===== src/rtl/bcd_counter_4d.sv =====
// Four-digit packed-BCD up/down counter stepped by a synchronized 1 Hz input,
// with validated parallel load. Reset is synchronous, active-low.
module bcd_counter_4d #(
  parameter int SYNC_STAGES = 2
) (
  input  logic        clk_50MHz,
  input  logic        reset_n,
  input  logic        clk_1Hz,
  input  logic        en,
  input  logic        up_dn,
  input  logic        load,
  input  logic [15:0] load_val,
  output logic [15:0] bcd_out,
  output logic        tick,
  output logic        tc,
  output logic        load_err
);

  logic [SYNC_STAGES-1:0] sync_q;
  logic [SYNC_STAGES-1:0] fill_q;
  logic                   synced;
  logic                   sync_d;
  logic                   armed;
  logic                   step;
  logic                   load_ok;
  logic [15:0]            next_cnt;
  logic                   wrap;

  assign synced = sync_q[SYNC_STAGES-1];
  assign step   = armed & synced & ~sync_d;

  always_comb begin
    load_ok = 1'b1;
    for (int unsigned i = 0; i < 4; i++) begin
      if (load_val[4*i +: 4] > 4'd9) load_ok = 1'b0;
    end
  end

  // Ripple carry/borrow through the digits; a carry out of the top digit is the wrap.
  always_comb begin
    logic       carry;
    logic [3:0] digit;
    next_cnt = bcd_out;
    carry    = 1'b1;
    for (int unsigned i = 0; i < 4; i++) begin
      digit = bcd_out[4*i +: 4];
      if (carry) begin
        if (up_dn) begin
          if (digit == 4'd9) begin
            next_cnt[4*i +: 4] = 4'd0;
          end else begin
            next_cnt[4*i +: 4] = digit + 4'd1;
            carry = 1'b0;
          end
        end else begin
          if (digit == 4'd0) begin
            next_cnt[4*i +: 4] = 4'd9;
          end else begin
            next_cnt[4*i +: 4] = digit - 4'd1;
            carry = 1'b0;
          end
        end
      end
    end
    wrap = carry;
  end

  // fill_q tracks how far real input has propagated through the cleared chain, so
  // arming waits for a genuine low sample rather than the reset zeros.
  always_ff @(posedge clk_50MHz) begin
    if (!reset_n) begin
      sync_q   <= '0;
      fill_q   <= '0;
      sync_d   <= 1'b0;
      armed    <= 1'b0;
      bcd_out  <= '0;
      tick     <= 1'b0;
      tc       <= 1'b0;
      load_err <= 1'b0;
    end else begin
      sync_q   <= {sync_q[SYNC_STAGES-2:0], clk_1Hz};
      fill_q   <= {fill_q[SYNC_STAGES-2:0], 1'b1};
      sync_d   <= synced;
      tick     <= 1'b0;
      tc       <= 1'b0;
      load_err <= 1'b0;
      if (fill_q[SYNC_STAGES-1] && !synced) armed <= 1'b1;
      if (load) begin
        if (load_ok) bcd_out  <= load_val;
        else         load_err <= 1'b1;
      end else if (step && en) begin
        bcd_out <= next_cnt;
        tick    <= 1'b1;
        tc      <= wrap;
      end
    end
  end

endmodule


===== config.mk =====
export PLATFORM = asap7
export DESIGN_NAME = bcd_counter_4d
export DESIGN_NICKNAME = d
export VERILOG_FILES = /design/src/rtl/bcd_counter_4d.sv
export SDC_FILE = /design/constraint.sdc
export NUM_CORES = 1
export LEC_CHECK = 0
export BUFFER_PORTS_ARGS = -buffer_cell BUFx2_ASAP7_75t_R
export CAP_MARGIN = 20
export CORE_AREA = 1.2 1.2 8.7 8.9
export CORNER = WC
export CTS_BUF_LIST = BUFx4_ASAP7_75t_R BUFx8_ASAP7_75t_R
export CTS_CLUSTER_SIZE = 8
export DETAILED_ROUTE_END_ITERATION = 10
export DIE_AREA = 0 0 9.9 10.1
export GPL_TIMING_DRIVEN = 1
export PLACE_DENSITY = 0.75
export SLEW_MARGIN = 30
export SYNTH_ARGS = -nofsm -noshare
export SYNTH_HDL_FRONTEND = slang
export SYNTH_SLANG_ARGS = --single-unit
export TNS_END_PERCENT = 10

===== constraint.sdc =====
# times in ps, capacitances in fF
create_clock -name clk_50MHz -period 390 [get_ports clk_50MHz]
set_input_delay 78 -clock clk_50MHz [delete_from_list [all_inputs] [get_ports clk_50MHz]]
set_output_delay 78 -clock clk_50MHz [all_outputs]
set_load 2 [all_outputs]

==> results by group, run 1 <==
Status
  • Status: finished clean

Pwr
  • Power Dens Cells: about 4200 nW/µm²
  • Peak supply drop: 1.671 mV
  • P_leak: roughly 450 nW
  • Final Power: 139.1 µW

Route
  • Vias per inst: 6.622
  • Drt pass-1 iters: 4
  • DRC: 0
  • WL/cell: 1.685 µm
  • Final WL: 593 µm
  • Initial DRC Count: 39
  • Final ANT Viol Nets: 0
  • Routed via count: 2331

Clock tree
  • Clk pin slew, worst setup/hold paths: about 46 ps
  • Worst skew pair latency: between 70 and 80 ps
  • Post-cts hold buffer count: 0
  • CTS sink count: 25
  • CTS buffer count: 3
  • # H-tree levels: 1
  • TritonCTS clock tree: built
  • Clock buffer depth: 2
  • Root Buffer: BUFx4

Placed design
  • GP Congestion: 0.5093
  • PortBufs: 40
  • Pre-CTS WS: -12.23 ps
  • Post-DP HPWL: 465.4 µm

Die
  • Die ar.: 99.99 µm²
  • Rows: 27
  • Core box area: around 54 µm²
  • Die H: 10.10 µm
  • Die width: 9.900 µm
  • Starting Density: 52.15%
  • IO Count: a little over 40

STA
  • Least-Margin Pin Slew: 136.3 ps
  • Slew HR: 57.40%
  • Fmax: 2591 MHz
  • RSZ-0062 raised after global routing: true
  • Slew Viols, Final: 0
  • Final worst slack: 4.029 ps
  • Final hold violations: 0
  • Skew final: 5.600 ps
  • Fin crit period: about 390 ps
  • Setup-failing EPs final: 0
  • WHS: 21.08 ps
  • Final period utilization: a little over nine tenths

Synthesis
  • Synth top area share: between 20% and 30%
  • Synth Warn #: 1
  • Number of library cell types mapped by synthesis: 32
  • Post-Syn Area per Cell: 0.1152 µm²
  • Post-synthesis sequential area ratio: 25.73%
  • Syn_nets: 268
  • Seq cells post-synth: 25
  • Ranking of synthesized cells by area: DFFHQNx1, OA21x2, AO21x1, BUFx2, OA211x2
  • Synth Flop Type: DFFHQNx1
  • Mapped cell area: 28.33 µm²
  • Gate Count Post-Synth: 246
  • Most area-hungry cell type in the Yosys netlist: DFFHQNx1
  • Async SR Flop Fraction: 0%

Critical path
  • Critical path arrival: between 400 and 500 ps
  • Worst Path Required: 448 ps
  • Slowest cell on crit path: DFFHQNx1
  • Crit path kind: register to register
  • CP Capture Type: register
  • Crit start category: register
  • Crit-path max cell delay: 107 ps
  • Crit-path cells: INVx4, OR4x1, AO21x1, OA31x2, AO221x1, AOI21x1
  • Critical path fanouts, max: 8

Cells and area
  • Share of cells above drive strength 1: 46.64%
  • Post-layout util: roughly 62%
  • Most common cell after layout, fill and taps aside: BUFx2
  • Ant diodes: 0
  • Most used cells in the layout excluding fill and tap cells: BUFx2, DFFHQNx1, INVx1
  • Layout area overhead: 18.17%
  • Fin nets: 321

Global routing
  • Final global-route overflow total: 0
  • Largest net degree at the start of global routing: 22
  • Vias in the first global route: 2244
  • First-pass GRT wire length: 965 µm
  • Total GRT Usage: 7.378%

Run
  • # Max-Cap Violations: 0

Worst hold path
  • Hold WC Path Type: input port to register
-- final timing paths --
| kind | cells past startpoint | slack (ps) | startpoint | endpoint |
|---|---|---|---|---|
| setup / recovery | 6 | 4 | bcd_out[10] | bcd_out[15] |
| hold / removal | 2 | 21 | clk_1Hz | sync_q[0] |
| setup reg to reg | 6 | 4 | bcd_out[10] | bcd_out[15] |
| hold reg to reg | 1 | 72 | fill_q[0] | fill_q[1] |
-- flip-flops by register name, indices dropped and copies added (netlist names) --
name / count
sync_q: 2
armed: 1
sync_d: 1
fill_q: 2
load_err: 1
tc: 1
tick: 1
bcd_out: 16
-- critical path: cells and delay by family, from the launching register on --
| family | cells | cell delay (ps) |
|---|---|---|
| compound gates | 4 | 173 |
| flops | 1 | 107 |
| buf+inv | 1 | 17 |
| simple gates | 1 | 67 |
-- synthesized netlist by cell type (all sizes together), types with 4 or more instances --
library cell and number:
AND2 5, AND3 15, AND4 6, AO21 19, AOI21 6, BUF 30, DFFHQN 25, INV 30
NAND2 12, NOR2 15, OA21 19, OA211 12, OAI21 12, OR3 11, OR4 6, XOR2 4
-- report_power, final --
part | switching (mW) | internal [mW]
combinational | 0.0197 | 0.0218
sequential | 0.00247 | 0.0622
clock | 0.0204 | 0.0120
total | 0.0426 | 0.0960
-- final cells by class --
cell class / count / area, µm²
multi-input cells: 161 / 16.81
well taps: 54 / 1.575
fillers: 336 / 20.85
clock inverters: 1 / 0.08748
inverters: 30 / 1.502
repair buffers: 78 / 5.905
clock buffers: 3 / 0.3062
flip-flops and latches: 25 / 7.290
-- metal layers --
metal  vias up  wire length [µm]  track usage [%]
M1         946                 -                -
M2        1244               237            16.01
M3         117               292            15.81
M4          24                39            1.573
M5           0                24            2.179
M6           0                 0                0
M7           -                 0                0
-- kinds of logic after synthesis --
group	after synthesis	share of synthesized area (%)
xor+xnor	6	3.397
flops	25	25.73
buf+inv	60	14.98
compound gates	79	31.34
simple gates	76	24.55
-- metrics by stage --
step           area, µm²  cells  TNS [ps]
6_report           33.48    352         0
5_1_grt            33.48    352    -11.13
4_1_cts            33.30    350   -0.7739
3_5_place_dp       32.82    345    -62.97
3_3_place_gp       32.82    345    -27.63
2_1_floorplan      28.37    246    -33.03
-- what timing repair did --
item | in CTS | in global routing
endpoints found under the setup margin | 1 | 4
resized for setup | 1 | 1
pin swaps | 1 | 2
setup buffers | 1 | 2
Power figures use the tool's default switching activity.
==> run 2: changes to the inputs <==
RECOVER_POWER = 50   (was default)
==> results by group, run 2 (same netlist as run 1, synthesis figures left out) <==
Status
  • Status: finished clean (unchanged)

Pwr
  • Combinational power share: 30.1% (about the same)
  • Psw: 42.56 µW (was 42.57 µW)
  • Sw Share: 30.61% (was 30.62%)
  • P_leak: 445.2 nW (was 446.1 nW)
  • Register share of total power: 46.6% (about the same)
  • Clock power frac: 23.3% (about the same)
  • Power Dens Cells: 4155 nW/µm² (was 4154 nW/µm²)
  • Final Power: 139.0 µW (was 139.1 µW)
  • Peak supply drop: 1.671 mV (about the same)
  • P_int: 96.03 µW (was 96.04 µW)

Die
  • Rows: 27 (unchanged)
  • Die ar.: 99.99 µm² (unchanged)
  • IO Count: 41 (unchanged)
  • Die width: 9.900 µm (unchanged)
  • Die H: 10.10 µm (unchanged)
  • Starting Density: 52.15% (unchanged)
  • Core box area: 54.33 µm² (unchanged)

Critical path
  • R2R depth: 6 (unchanged)
  • CP Capture Type: register (unchanged)
  • RR Startpoint: bcd_out[10] (unchanged)
  • Flop-to-flop setup slack: 4 ps (about the same)
  • Critical path fanouts, max: 8 (unchanged)
  • Crit path kind: register to register (unchanged)
  • Critical path arrival: 444 ps (about the same)
  • Crit start category: register (unchanged)
  • Critical R2R Capture: bcd_out[15] (unchanged)
  • Worst Path Required: 448 ps (about the same)

Cells and area
  • Layout Cells excl Fill: 352 (unchanged)
  • Largest regs: bcd_out x16, fill_q x2, sync_q x2 (unchanged)
  • Fin nets: 321 (unchanged)
  • Fill cells: 337 (was 336)
  • Ant diodes: 0 (unchanged)
  • Largest Register: bcd_out (unchanged)
  • Share of cells above drive strength 1: 46.31% (was 46.64%)
  • Post-layout util: 61.59% (was 61.62%)
  • Most common cell after layout, fill and taps aside: BUFx2 (unchanged)
  • Layout area overhead: 18.12% (was 18.17%)
  • Number of flip-flops in the largest register: 16 (unchanged)
  • Most used cells in the layout excluding fill and tap cells: BUFx2, DFFHQNx1, INVx1 (unchanged)

STA
  • Final hold violations: 0 (unchanged)
  • Final period utilization: 98.97% (unchanged)
  • Fin crit period: 386.0 ps (unchanged)
  • WHS: 21.08 ps (unchanged)
  • Slew Viols, Final: 0 (unchanged)
  • Slew HR: 57.40% (unchanged)
  • Skew final: 5.600 ps (unchanged)
  • Final worst slack: 4.029 ps (unchanged)
  • Setup-failing EPs final: 0 (unchanged)
  • RSZ-0062 raised after global routing: true (unchanged)
  • Least-Margin Pin Slew: 136.3 ps (unchanged)
  • Fmax: 2591 MHz (unchanged)

Placed design
  • PortBufs: 40 (unchanged)
  • Pre-CTS WS: -12.23 ps (unchanged)
  • Placed cell count: 345 (unchanged)
  • GP Congestion: 0.5093 (unchanged)
  • Post-DP HPWL: 465.4 µm (unchanged)

Route
  • Drt pass-1 iters: 4 (unchanged)
  • WL/cell: 1.685 µm (unchanged)
  • Final ANT Viol Nets: 0 (unchanged)
  • Routed via count: 2331 (unchanged)
  • DRC: 0 (unchanged)
  • Initial DRC Count: 39 (unchanged)
  • Vias per inst: 6.622 (unchanged)
  • Final WL: 593 µm (unchanged)

Worst hold path
  • Hold Path Stages: 2 (unchanged)
  • Worst hold start: clk_1Hz (unchanged)
  • Hold WC Path Type: input port to register (unchanged)
  • WHS Endpoint: sync_q[0] (unchanged)

Run
  • # Max-Cap Violations: 0 (unchanged)

Clock tree
  • Clk pin slew, worst setup/hold paths: 46 ps (about the same)
  • CTS buffer count: 3 (unchanged)
  • TritonCTS clock tree: built (unchanged)
  • CTS sink count: 25 (unchanged)
  • Post-cts hold buffer count: 0 (unchanged)
  • Clock buffer depth: 2 (unchanged)
  • Root Buffer: BUFx4 (unchanged)
  • # H-tree levels: 1 (unchanged)
  • Worst skew pair latency: 80 ps (about the same)

Global routing
  • Final global-route overflow total: 0 (unchanged)
  • Total GRT Usage: 7.378% (unchanged)
  • Vias in the first global route: 2244 (unchanged)
  • Largest net degree at the start of global routing: 22 (unchanged)
  • First-pass GRT wire length: 965 µm (unchanged)
==> run 2: changes by cell type in the layout (fill, tap and decap cells not counted) <==
cell | previous run | this run
INVx1 | 23 | 24
INVx2 | 3 | 2
==> run 2: power groups by stage <==
stage                     Sequential [mW]  Combinational, mW  Clock, mW
after floorplan                    0.0660             0.0335          0
after global placement             0.0674             0.0406          0
after detailed placement           0.0673             0.0410          0
after CTS                          0.0648             0.0415     0.0326
after global routing               0.0649             0.0440     0.0338
final                              0.0648             0.0419     0.0324
==> run 2: layout make-up <==
type,count,area (µm²),area share [%]
Clock buffer,3,0.3062,0.9150
Clock inverter,1,0.08748,0.2614
Inverter,30,1.487,4.444
Multi-Input combinational cell,161,16.81,50.24
Sequential cell,25,7.290,21.79
Tap cell,54,1.575,4.706
Timing Repair Buffer,78,5.905,17.65
==> run 2: timing repair <==
item | 4_1_cts | 5_1_grt
setup buffers | 1 | 2
endpoints found under the setup margin | 1 | 4
pin swaps | 1 | 2
resized for setup | 1 | 1
==> run 2: worst max-delay path by stage <==
stage | depth (start not counted) | from | end
6_report | 6 | bcd_out[10] | bcd_out[15]
5_1_grt | 6 | bcd_out[10] | bcd_out[15]
4_1_cts | 6 | bcd_out[9] | bcd_out[15]
3_5_place_dp | 7 | up_dn | bcd_out[15]
3_3_place_gp | 7 | load | bcd_out[11]
2_1_floorplan | 8 | bcd_out[7] | bcd_out[8]
==> run 2: per-stage QoR <==
step	TNS (ps)	cell area, µm²
finish	0	33.46
global route	-11.13	33.46
CTS	-0.7739	33.30
detailed placement	-62.97	32.82
global placement	-27.63	32.82
floorplan	-33.03	28.37
==> run 2: critical path, cell delays in order (launching register included) <==
cell,delay (ps)
DFFHQNx1,107
INVx4,17
OR4x1,67
AO21x1,42
OA31x2,57
AO221x1,56
AOI21x1,19
==> run 2: per-layer routing <==
layer / up-vias / share of wire [%] / global-route usage, % / routed length [µm]
M5: 0 / 4.0 / 2.179 / 24
M7: - / 0 / 0 / 0
M3: 117 / 49 / 15.81 / 292
M2: 1244 / 40 / 16.01 / 237
M4: 24 / 6.6 / 1.573 / 39
M1: 946 / - / - / -
M6: 0 / 0 / 0 / 0
==> run 3: changes to the inputs <==
SETUP_SLACK_MARGIN = 5.0   (was default)
==> results by group, run 3 (same netlist as run 1, synthesis figures left out) <==
Status
  • Status: finished clean (unchanged)

Critical path
  • Delay-heaviest family, CP: compound AO/OA/AOI/OAI gates (unchanged)
  • Setup crit start: bcd_out[10] (unchanged)
  • Critical path fanouts, max: 8 (unchanged)
  • Crit start category: register (unchanged)
  • CP Capture Type: register (unchanged)
  • Crit-path cells: INVx4, OR4x1, AO21x1, OA31x2, AO221x1, AOI21x1 (unchanged)
  • Critical R2R Capture: bcd_out[15] (unchanged)
  • WP buf/inv: 1 (unchanged)
  • Worst Path Required: 448 ps (about the same)
  • RR Startpoint: bcd_out[10] (unchanged)
  • Flop-to-flop setup slack: 4 ps (about the same)
  • Critical path arrival: 444 ps (about the same)
  • Slowest cell on crit path: DFFHQNx1 (unchanged)
  • Crit-path max cell delay: 107 ps (about the same)
  • Crit path kind: register to register (unchanged)
  • R2R depth: 6 (unchanged)

Clock tree
  • CTS buffer count: 3 (unchanged)
  • CTS sink count: 25 (unchanged)
  • Post-cts hold buffer count: 0 (unchanged)
  • Worst skew pair latency: 80 ps (about the same)
  • TritonCTS clock tree: built (unchanged)
  • # H-tree levels: 1 (unchanged)
  • Clk pin slew, worst setup/hold paths: 46 ps (about the same)
  • Root Buffer: BUFx4 (unchanged)
  • Clock buffer depth: 2 (unchanged)

STA
  • Final period utilization: 99.03% (was 98.97%)
  • Slew HR: 57.16% (was 57.40%)
  • Final worst slack: 3.777 ps (was 4.029 ps)
  • Fmax: 2589 MHz (was 2591 MHz)
  • Slew Viols, Final: 0 (unchanged)
  • Final hold violations: 0 (unchanged)
  • RSZ-0062 raised after global routing: true (unchanged)
  • Setup-failing EPs final: 0 (unchanged)
  • Fin crit period: 386.2 ps (was 386.0 ps)
  • Skew final: 5.566 ps (was 5.600 ps)
  • TNS Setup: 0 ps (unchanged)
  • Least-Margin Pin Slew: 137.1 ps (was 136.3 ps)

Placed design
  • PortBufs: 40 (unchanged)
  • Placed inst area: 32.82 µm² (unchanged)
  • Pre-CTS WS: -12.23 ps (unchanged)
  • GP Congestion: 0.5093 (unchanged)
  • Post-DP HPWL: 465.4 µm (unchanged)

Die
  • Starting Density: 52.15% (unchanged)
  • Die width: 9.900 µm (unchanged)
  • IO Count: 41 (unchanged)
  • Die ar.: 99.99 µm² (unchanged)
  • Die H: 10.10 µm (unchanged)
  • Core box area: 54.33 µm² (unchanged)
  • Rows: 27 (unchanged)

Cells and area
  • Largest regs: bcd_out x16, fill_q x2, sync_q x2 (unchanged)
  • Most common cell after layout, fill and taps aside: BUFx2 (unchanged)
  • Fin nets: 321 (unchanged)
  • Number of flip-flops in the largest register: 16 (unchanged)
  • Post-route cell area: 33.46 µm² (unchanged)
  • Most used cells in the layout excluding fill and tap cells: BUFx2, DFFHQNx1, INVx1 (unchanged)
  • Share of cells above drive strength 1: 46.31% (unchanged)
  • Largest Register: bcd_out (unchanged)
  • Ant diodes: 0 (unchanged)
  • Post-layout util: 61.59% (unchanged)
  • Layout area overhead: 18.12% (unchanged)

Global routing
  • Largest net degree at the start of global routing: 22 (unchanged)
  • First-pass GRT wire length: 965 µm (unchanged)
  • Final global-route overflow total: 0 (unchanged)
  • Total GRT Usage: 7.378% (unchanged)
  • Vias in the first global route: 2244 (unchanged)

Route
  • M4 wire len: 41 µm (was 39 µm)
  • WL/cell: 1.685 µm (unchanged)
  • DRC: 0 (unchanged)
  • Drt pass-1 iters: 4 (unchanged)
  • Final ANT Viol Nets: 0 (unchanged)
  • Vias per inst: 6.636 (was 6.622)
  • WL M3: 292 µm (unchanged)
  • Final WL: 593 µm (unchanged)
  • Initial DRC Count: 35 (was 39)
  • M2 Routed Length: 235 µm (was 237 µm)
  • Routed via count: 2336 (was 2331)

Worst hold path
  • WHS Endpoint: sync_q[0] (unchanged)
  • Hold WC Path Type: input port to register (unchanged)
  • Hold Path Stages: 2 (unchanged)
  • Worst hold start: clk_1Hz (unchanged)

Pwr
  • Peak supply drop: 1.664 mV (was 1.671 mV)
  • Power Dens Cells: 4149 nW/µm² (was 4155 nW/µm²)
  • P_leak: 445.2 nW (unchanged)

Run
  • # Max-Cap Violations: 0 (unchanged)
-- run 3: layer usage --
layer	track usage [%]	up-vias	part of all wire, %
M1	-	946	-
M2	16.01	1247	40
M3	15.81	119	49
M4	1.573	24	6.9
M5	2.179	0	4.0
M6	0	0	0
M7	0	-	0
-- run 3: power breakdown --
group          internal, mW  total (mW)  switching, mW
sequential           0.0622      0.0648        0.00245
clock                0.0120      0.0322         0.0202
combinational        0.0218      0.0418         0.0197
-- run 3: stage by stage --
| step | hold WS [ps] | total power, mW | cells |
|---|---|---|---|
| CTS | 20.65 | 0.1389 | 350 |
| finish | 21.37 | 0.1388 | 352 |
| global route | 20.49 | 0.1428 | 352 |
| floorplan | 61.98 | 0.09957 | 246 |
| detailed placement | 74.17 | 0.1083 | 345 |
| global placement | 71.71 | 0.1080 | 345 |
-- run 3: worst max-delay path by stage --
stage                       end  cells past startpoint  slack, ps
floorplan            bcd_out[8]                      8        -12
global placement    bcd_out[11]                      7         -8
detailed placement  bcd_out[15]                      7        -12
CTS                 bcd_out[15]                      6       -0.8
global route        bcd_out[15]                      6         -6
finish              bcd_out[15]                      6          4
-- run 3: what timing repair did --
item	4_1_cts	5_1_grt
pin swaps	1	2
gates resized for setup	1	1
setup buffers	1	2
setup endpoints to repair	2	6
-- run 3: cell type report --
type | count | area (µm²)
fillers | 337 | 20.86
multi-input cells | 161 | 16.81
flip-flops and latches | 25 | 7.290
repair buffers | 78 | 5.905
well taps | 54 | 1.575
inverters | 30 | 1.487
clock buffers | 3 | 0.3062
clock inverters | 1 | 0.08748
